--- src/rtl/lfsr_rng_sched.sv ---
//------------------------------------------------------------------------------
// Module   : lfsr_rng_sched
// Purpose  : Round-robin scheduler sharing one Galois LFSR among NREQ
//            requesters. A granted request advances the LFSR by STEPS shifts
//            and then presents the resulting word over a valid/ready
//            handshake, tagged with the requester index.
// Ports    : clk, reset      - clock, synchronous active-high reset
//            req[NREQ]       - per-requester level request (sampled in IDLE)
//            seed_load, seed - reseed the LFSR (IDLE only, 0 maps to all ones)
//            out_valid/out_ready/out_data/out_id - word delivery handshake
//            gnt[NREQ]       - one-hot decode of out_valid by out_id
//            busy            - high while stepping or delivering
// Revision : 1.0 - initial release
//------------------------------------------------------------------------------
`default_nettype none

module lfsr_rng_sched #(
  parameter int               NREQ   = 4,
  parameter int               WIDTH  = 16,
  parameter logic [WIDTH-1:0] TAPS   = 16'h001D,
  parameter int               STEPS  = 16,
  parameter bit               INVERT = 1'b0
) (
  input  logic                     clk,
  input  logic                     reset,
  input  logic [NREQ-1:0]          req,
  input  logic                     seed_load,
  input  logic [WIDTH-1:0]         seed,
  output logic                     out_valid,
  input  logic                     out_ready,
  output logic [WIDTH-1:0]         out_data,
  output logic [$clog2(NREQ)-1:0]  out_id,
  output logic [NREQ-1:0]          gnt,
  output logic                     busy
);

  localparam int ID_W  = $clog2(NREQ);
  localparam int CNT_W = 8;

  typedef enum logic [1:0] {
    S_IDLE    = 2'd0,
    S_STEP    = 2'd1,
    S_DELIVER = 2'd2
  } state_t;

  state_t            r_state;
  state_t            w_next_state;

  logic [WIDTH-1:0]  r_lfsr;
  logic [WIDTH-1:0]  w_lfsr_step;
  logic              w_fb;
  logic [CNT_W-1:0]  r_cnt;
  logic [ID_W-1:0]   r_id;        // requester owning the current transaction
  logic [ID_W-1:0]   r_last;      // last requester served (round-robin pointer)
  logic [WIDTH-1:0]  r_data_hold; // last delivered word, shown outside DELIVER
  logic [ID_W-1:0]   r_id_hold;   // last delivered id, shown outside DELIVER

  logic              w_found;
  logic [ID_W-1:0]   w_win;
  logic [ID_W-1:0]   w_idx;

  // One Galois shift.
  assign w_fb        = r_lfsr[WIDTH-1] ^ INVERT;
  assign w_lfsr_step = {r_lfsr[WIDTH-2:0], 1'b0} ^ (w_fb ? TAPS : '0);

  // Round-robin search starting just after the last served requester.
  always_comb begin
    w_found = 1'b0;
    w_win   = '0;
    w_idx   = '0;
    for (int k = 1; k <= NREQ; k++) begin
      w_idx = ID_W'((int'(r_last) + k) % NREQ);
      if (!w_found && req[w_idx]) begin
        w_found = 1'b1;
        w_win   = w_idx;
      end
    end
  end

  // State register.
  always_ff @(posedge clk) begin
    if (reset) begin
      r_state <= S_IDLE;
    end else begin
      r_state <= w_next_state;
    end
  end

  // Next state and outputs.
  always_comb begin
    w_next_state = r_state;
    out_valid    = 1'b0;
    busy         = 1'b0;
    out_data     = r_data_hold;
    out_id       = r_id_hold;
    case (r_state)
      S_IDLE: begin
        // Reseeding takes precedence over starting a grant.
        if (!seed_load && w_found) begin
          w_next_state = S_STEP;
        end
      end
      S_STEP: begin
        busy = 1'b1;
        if (r_cnt == '0) begin
          w_next_state = S_DELIVER;
        end
      end
      S_DELIVER: begin
        busy      = 1'b1;
        out_valid = 1'b1;
        out_data  = r_lfsr;
        out_id    = r_id;
        if (out_ready) begin
          w_next_state = S_IDLE;
        end
      end
      default: begin
        w_next_state = S_IDLE;
      end
    endcase
  end

  assign gnt = NREQ'(out_valid) << r_id;

  // Datapath: LFSR, step counter, arbitration pointer and delivery holds.
  always_ff @(posedge clk) begin
    if (reset) begin
      r_lfsr      <= '1;
      r_cnt       <= '0;
      r_id        <= '0;
      r_last      <= ID_W'(NREQ - 1);
      r_data_hold <= '0;
      r_id_hold   <= '0;
    end else begin
      case (r_state)
        S_IDLE: begin
          if (seed_load) begin
            // An all-zero seed would lock the LFSR, so substitute all ones.
            r_lfsr <= (seed == '0) ? '1 : seed;
          end else if (w_found) begin
            r_id  <= w_win;
            r_cnt <= CNT_W'(STEPS - 1);
          end
        end
        S_STEP: begin
          r_lfsr <= w_lfsr_step;
          if (r_cnt != '0) begin
            r_cnt <= r_cnt - 1'b1;
          end
        end
        S_DELIVER: begin
          if (out_ready) begin
            r_last      <= r_id;
            r_data_hold <= r_lfsr;
            r_id_hold   <= r_id;
          end
        end
        default: begin
          r_lfsr <= r_lfsr;
        end
      endcase
    end
  end

endmodule

`default_nettype wire
--- config.mk ---
export PLATFORM = ihp-sg13g2
export DESIGN_NAME = lfsr_rng_sched
export DESIGN_NICKNAME = d
export VERILOG_FILES = /design/src/rtl/lfsr_rng_sched.sv
export SDC_FILE = /design/constraint.sdc
export NUM_CORES = 1
export LEC_CHECK = 0
export ABC_AREA = 1
export CORE_MARGIN = 20
export CORE_UTILIZATION = 45
export CTS_CLUSTER_SIZE = 6
export DETAILED_ROUTE_END_ITERATION = 8
export DONT_BUFFER_PORTS = 1
export MAX_ROUTING_LAYER = Metal4
export PLACE_DENSITY = 0.66
export SLEW_MARGIN = 25
export SYNTH_ARGS = -nofsm -noshare
export SYNTH_HDL_FRONTEND = slang
export SYNTH_SLANG_ARGS = --single-unit
--- constraint.sdc ---
create_clock -name clk -period 1.1 [get_ports clk]
set_input_delay 0 -clock clk [delete_from_list [all_inputs] [get_ports clk]]
set_output_delay 0 -clock clk [all_outputs]
set_load 0.05 [all_outputs]
==> results of run 1 <==
## where the power goes
part,total (µW),internal (µW),switching [µW]
combinational,2220,956,1260
clock,663,301,362
sequential,3010,2800,214
## sequential cells by signal, summed over array words and instances (netlist names)
register and count:
r_cnt 8, r_data_hold 16, r_id_hold 2, r_id 2, r_state 2, r_lfsr 16, r_last 2
## synthesized netlist by cell type (all sizes together), types with 2 or more instances
cell type,instances,share of area
xnor2,4,0.012
nor3,6,0.012
nand2,58,0.087
a21oi,39,0.071
nand3,11,0.020
a221oi,13,0.038
and2,2,0.0037
nand2b,6,0.011
nor4,3,0.0066
inv,40,0.045
nor2,40,0.062
buf,21,0.031
nor2b,5,0.011
dfrbpq,48,0.47
o21ai,58,0.11
## how the worst min path moves through the flow
stage	end	slack [ps]	depth (start not counted)
after floorplan	r_lfsr[0]$_SDFFE_PP1P_	140	2
after global placement	r_id[0]$_SDFFE_PP0P_	70	1
after detailed placement	r_id_hold[0]$_SDFFE_PP0P_	70	1
after CTS	r_state[0]$_SDFFE_PP0P_	-170	1
after global routing	r_state[1]$_SDFFE_PP0P_	60	4
final	r_state[1]$_SDFFE_PP0P_	50	4
## kinds of logic after synthesis
logic type                count (synthesis)  synth area share
AOI/OAI and AO/OA                       111             0.218
DFF                                      48             0.474
buffers and inverters                    61            0.0764
and+or+nand+nor                         132             0.216
xor gates and xnor gates                  5            0.0146
other                                     1           0.00146
## final cells by class
type | instances | area, µm²
timing repair buffer | 85 | 1220
clock buffer | 9 | 131
inverter | 40 | 230
multi-input combinational | 248 | 2290
sequential | 48 | 2360
fill | 593 | 4110
tie | 48 | 348
## critical path, cell delays in order, from the launching register on
cell and delay [ps]:
dfrbpq_2 200, nor2_2 60, nand3_1 120, nor3_2 120
nand3_1 130, nand2_2 70, buf_2 100, nand3_1 80
nand2_1 60, nor2b_2 30
## stage by stage
| step | total power (µW) | utilization | cell area, µm² |
|---|---|---|---|
| final | 5890 | 0.615 | 6570 |
| after global routing | 6210 | 0.615 | 6570 |
| after detailed placement | 5020 | 0.551 | 5880 |
| after global placement | 4980 | 0.551 | 5880 |
| after floorplan | 4250 | - | 5310 |
| after CTS | 5730 | 0.575 | 6140 |
## per-layer routing
metal | global-route usage | vias to the layer above | part of all wire
Metal1 | - | 1423 | -
Metal2 | 0.159 | 1171 | 0.53
Metal3 | 0.102 | 46 | 0.45
Metal4 | 0 | 0 | 0.023
Metal5 | - | - | 0
## what timing repair did
item                                   4_1_cts  5_1_grt
setup buffers                                2        6
hold buffers                                 5       14
pin swaps                                    0       10
setup endpoints to repair                   30       58
gates resized for setup                     11       34
endpoints found under the hold margin       24       25
==> impl_metrics.py, run 1 <==
metrics = {
    "synth": {
        "yosys_most_used_dff": "dfrbpq_1",
        "synthesis.instances": 358,
        "syn_area_per_cell_um2": 13.9,
        "synth_cell_types": 25,
        "yosysWarnings": 1,
        "synth-seq-cells": 48,
        "syn_area_mm2": 0.00497,
        "synth-seq-area-share": 0.474,
    },
    "drt": {
        "wirelength_mm": 9.90,
        "drc": 0,
        "vias_per_cell": 5.52,
        "post_drt_wl_per_cell_um": 20.7,
        "via_count": 2640,
        "first_pass_iters": 4,
        "metal3_length_mm": 4.46,
        "metal2_length_mm": 5.21,
        "dr_wl_metal4_um": 228,
        "drtAntennaViolNets": 0,
        "first_iter_violations": 116,
    },
    "worst_setup_path": {
        "criticalPathCategory": "flip-flop to flip-flop",
        "critical_path.endpoint": "r_cnt[6]$_SDFFE_PP0P_",
        "critical_path.max_fanout": 4,
        "rr_startpoint": "r_cnt[0]$_SDFFE_PP0P_",
        "required_ps": 1220,
        "critPathLaunch": "r_cnt[0]$_SDFFE_PP0P_",
        "critPathLaunchType": "flip-flop",
        "endpoint_kind": "flip-flop",
        "cp.arrival_ps": 1210,
        "timing.rr.end": "r_cnt[6]$_SDFFE_PP0P_",
        "rr_worst_depth": 9,
        "ff2ff_setup_slack_ps": 9,
    },
    "timing": {
        "fin_skew_ps": 7.19,
        "setup_viol": 0,
        "max_freq_mhz": 916,
        "worstMarginPinSlew_ps": 469,
        "drv_fanout": 1,
        "whs_ps": 51.4,
        "hold_viol": 0,
        "setup_tns_ps": 0,
        "rsz0062_at_grt": "true",
        "fin_ws_ps": 8.83,
        "slew_viol_final": 0,
        "min_period_over_period": 0.992,
        "post-route-min-period_ps": 1090,
        "relSlewSlack": 0.813,
    },
    "finish": {
        "drive_above_1_share": 0.169,
        "final_cell_mix": "58 x o21ai_1, 52 x nand2_1, 48 x tiehi",
        "antennaDiodeCount": 0,
        "syn2layout_area_growth_pct": 32.3,
        "final_cell_count_no_fill": 478,
        "nNetsFinal": 504,
        "final_common_cell": "o21ai_1",
    },
    "cts": {
        "clk_pin_slew_worst_paths_ps": 50,
        "cts_max_path_buffers": 2,
        "cts_max_level": 3,
        "cts_made_buffers": 9,
        "cts_tree": "done",
        "clkLatencyLatePin_ps": 230,
        "clkSinkCount": 48,
        "root_buffer": "buf_4",
    },
    "die": {
        "rows": 27,
        "core_area_mm2": 0.0107,
        "die_w_um": 145,
        "die_height_um": 145,
        "taps": 0,
        "dieArea_mm2": 0.0210,
        "ios": 48,
        "initial_core_util": 0.465,
    },
    "worst_hold_path": {
        "hold_class": "input pin to flip-flop",
        "worstHoldStart": "out_ready",
    },
    "global_routing": {
        "grt_pass1_vias": 2580,
        "overflow": 0,
        "antenna_found_initial": 0,
        "grt_max_degree": 25,
        "grt_pass1_wl_mm": 15.5,
        "track_usage": 0.0885,
    },
    "placement": {
        "numPortBuffers": 0,
        "placed_cells": 442,
        "globalplace.congestion": 0.642,
        "place_ws_ps": -49.6,
        "post-dp-hpwl_mm": 7.58,
    },
    "outcome": {
        "status": "finished, violations left",
        "failed_checks": "max-fanout violations",
    },
    "flow_run": {
        "maxCapViolations": 0,
    },
    "power": {
        "cellLeakagePower_uw": 0.297,
        "powerDensity_mw_per_mm2": 897,
        "vdd_ir_drop_max_mv": 9.93,
    },
}
Note: power is estimated with default switching activity, not from simulation.
==> inputs of run 2 (changes only) <==
ABC_AREA = not set   (was 1)
==> impl_metrics.py, run 2 <==
metrics = {
    "worst_setup_path": {
        "critPathLaunchType": "flip-flop",
        "endpoint_kind": "output pin",
        "rr_startpoint": "r_state[1]$_SDFFE_PP0P_",
        "max_stage_delay_ps": 200,
        "path_buf_inv": 3,
        "path_depth": 5,
        "critical_path.top_delay_family": "buffers and inverters",
        "criticalPathCategory": "flip-flop to output pin",
        "rr_worst_depth": 8,
        "crit_slowest_cell": "dfrbpq_2",
        "cp_cell_sequence": "nor2b_2 -> buf_8 -> buf_8 -> mux2_1 -> buf_8",
        "critical_path.max_fanout": 6,
        "critPathLaunch": "r_state[1]$_SDFFE_PP0P_",
        "cp.arrival_ps": 1070,
        "path_common_cell": "buf_8",
        "required_ps": 1100,
    },
    "timing": {
        "fin_ws_ps": 34.1,
        "whs_ps": -12.3,
        "slew_viol_final": 0,
        "post-route-min-period_ps": 1070,
        "drv_fanout": 1,
        "worstMarginPinSlew_ps": 255,
        "setup_viol": 0,
        "min_period_over_period": 0.969,
        "rsz0062_at_grt": "true",
        "relSlewSlack": 0.898,
        "fin_skew_ps": 6.24,
        "hold_viol": 1,
        "max_freq_mhz": 938,
    },
    "die": {
        "taps": 0,
        "rows": 26,
        "die_w_um": 145,
        "die_height_um": 145,
        "dieArea_mm2": 0.0209,
        "initial_core_util": 0.482,
        "core_area_mm2": 0.0102,
        "ios": 48,
    },
    "finish": {
        "seq_area_mm2": 0.00236,
        "drive_above_1_share": 0.137,
        "final_area_mm2": 0.00651,
        "final_common_cell": "nand2_1",
        "multi_input_area_mm2": 0.00225,
        "final_cell_mix": "58 x nand2_1, 48 x tiehi, 45 x dfrbpq_1",
        "antennaDiodeCount": 0,
        "fill_cells": 518,
        "reg_top3": "r_data_hold: 16 flops, r_lfsr: 16 flops, r_cnt: 8 flops",
        "syn2layout_area_growth_pct": 32.0,
        "nNetsFinal": 448,
    },
    "worst_hold_path": {
        "holdPathStages": 3,
        "worstHoldStart": "req[3]",
        "hold_class": "input pin to flip-flop",
    },
    "global_routing": {
        "grt_max_degree": 46,
        "antenna_found_initial": 0,
        "overflow": 0,
        "grt_pass1_vias": 2322,
        "grt_pass1_wl_mm": 15.2,
        "track_usage": 0.0882,
    },
    "drt": {
        "vias_per_cell": 5.58,
        "wirelength_mm": 10.0,
        "post_drt_wl_per_cell_um": 23.8,
        "drtAntennaViolNets": 0,
        "first_pass_iters": 4,
        "via_count": 2356,
        "drc": 0,
        "first_iter_violations": 209,
    },
    "synth": {
        "synthTopCellsByArea": "dfrbpq_1 48%, nand2_1 8.7%, mux2_1 6.6%",
        "synth_cell_types": 30,
        "synthesis.instances": 302,
        "synth-seq-area-share": 0.477,
        "yosysTopAreaCell": "dfrbpq_1",
        "yosys-top-cells-count": "59 x nand2_1, 48 x dfrbpq_1, 30 x a21oi_1, 30 x o21ai_1, 18 x mux2_1",
        "yosys_most_used_dff": "dfrbpq_1",
        "yosysWarnings": 1,
        "syn_area_mm2": 0.00493,
        "synth_top_area_frac": 0.477,
        "synth-seq-cells": 48,
        "yosysMostFrequentCell": "nand2_1",
        "syn_area_per_cell_um2": 16.3,
    },
    "power": {
        "swShare": 0.213,
        "combPwrFrac": 0.186,
        "p_int_uw": 3160,
        "clkPwrFrac": 0.168,
        "powerDensity_mw_per_mm2": 616,
        "power_uw": 4010,
        "cellLeakagePower_uw": 0.281,
        "vdd_ir_drop_max_mv": 5.59,
        "switchingPower_uw": 855,
        "p_seq_frac": 0.645,
    },
    "placement": {
        "globalplace.congestion": 0.682,
        "post-dp-hpwl_mm": 7.46,
        "place_ws_ps": 8.63,
        "placed_area_mm2": 0.00575,
        "numPortBuffers": 0,
    },
    "cts": {
        "cts_max_path_buffers": 2,
        "clkLatencyLatePin_ps": 240,
        "root_buffer": "buf_4",
        "cts_tree": "done",
        "cts_max_level": 3,
        "cts_made_buffers": 9,
        "clk_pin_slew_worst_paths_ps": 50,
        "clkSinkCount": 48,
    },
    "flow_run": {
        "maxCapViolations": 0,
    },
    "outcome": {
        "failed_checks": "negative hold slack, max-fanout violations",
        "status": "finished, violations left",
    },
}
[run 2: per-layer routing]
layer | up-vias | wire length [µm] | track usage
Metal1 | 1308 | - | -
Metal2 | 1028 | 5530 | 0.164
Metal3 | 20 | 4430 | 0.0978
Metal4 | 0 | 86 | 0
Metal5 | - | 0 | -
[run 2: logic make-up (layout without fill, tap and decap cells)]
group / count (synthesis) / in the layout / synth area share
AO/OA/AOI/OAI: 83 / 83 / 0.174
XOR/XNOR: 3 / 3 / 0.00883
buffers and inverters: 34 / 107 / 0.0677
flip-flops: 48 / 48 / 0.477
multiplexers: 18 / 18 / 0.0662
other: 1 / 48 / 0.00147
AND/OR/NAND/NOR: 115 / 115 / 0.205
[run 2: path summary, 6_finish.rpt]
path / end / slack, ps
max reg2reg: r_lfsr[2]$_SDFFE_PP1P_ / 70
max: out_data[15] / 30
min reg2reg: r_data_hold[5]$_SDFFE_PP0P_ / 300
min: r_id[1]$_SDFFE_PP0P_ / -10
[run 2: what timing repair did]
| action | 4_1_cts | 5_1_grt |
|---|---|---|
| hold endpoints to repair | 47 | 44 |
| setup buffers | 5 | 2 |
| setup endpoints to repair | 24 | 55 |
| hold buffers | 9 | 19 |
| pin swaps | 0 | 2 |
| resized for setup | 12 | 17 |
[run 2: worst min-delay path, stage by stage]
cell and delay [ps]:
a21o_1 90, nand3b_1 50, a21oi_1 50
[run 2: power by group through the flow]
stage	logic [µW]	clock network (µW)	registers (µW)
2_1_floorplan	450	0	2590
3_3_place_gp	613	0	2620
3_5_place_dp	625	0	2620
4_1_cts	664	691	2590
5_1_grt	812	750	2600
6_report	747	676	2590
[run 2: layout make-up]
class                      count  share of cell area
inverter                      11             0.00948
timing repair buffer          87               0.209
multi-input combinational    219               0.346
tie                           48              0.0535
clock buffer                   9              0.0201
sequential                    48               0.362
[run 2: per-stage QoR]
step	instances	utilization	setup TNS [ps]	hold WS, ps
detailed placement	379	0.561	0	71.2
finish	422	0.636	0	-12.3
global route	422	0.636	-147	2.59
floorplan	349	-	-215	135
global placement	379	0.561	0	69.7
CTS	402	0.596	0	-177
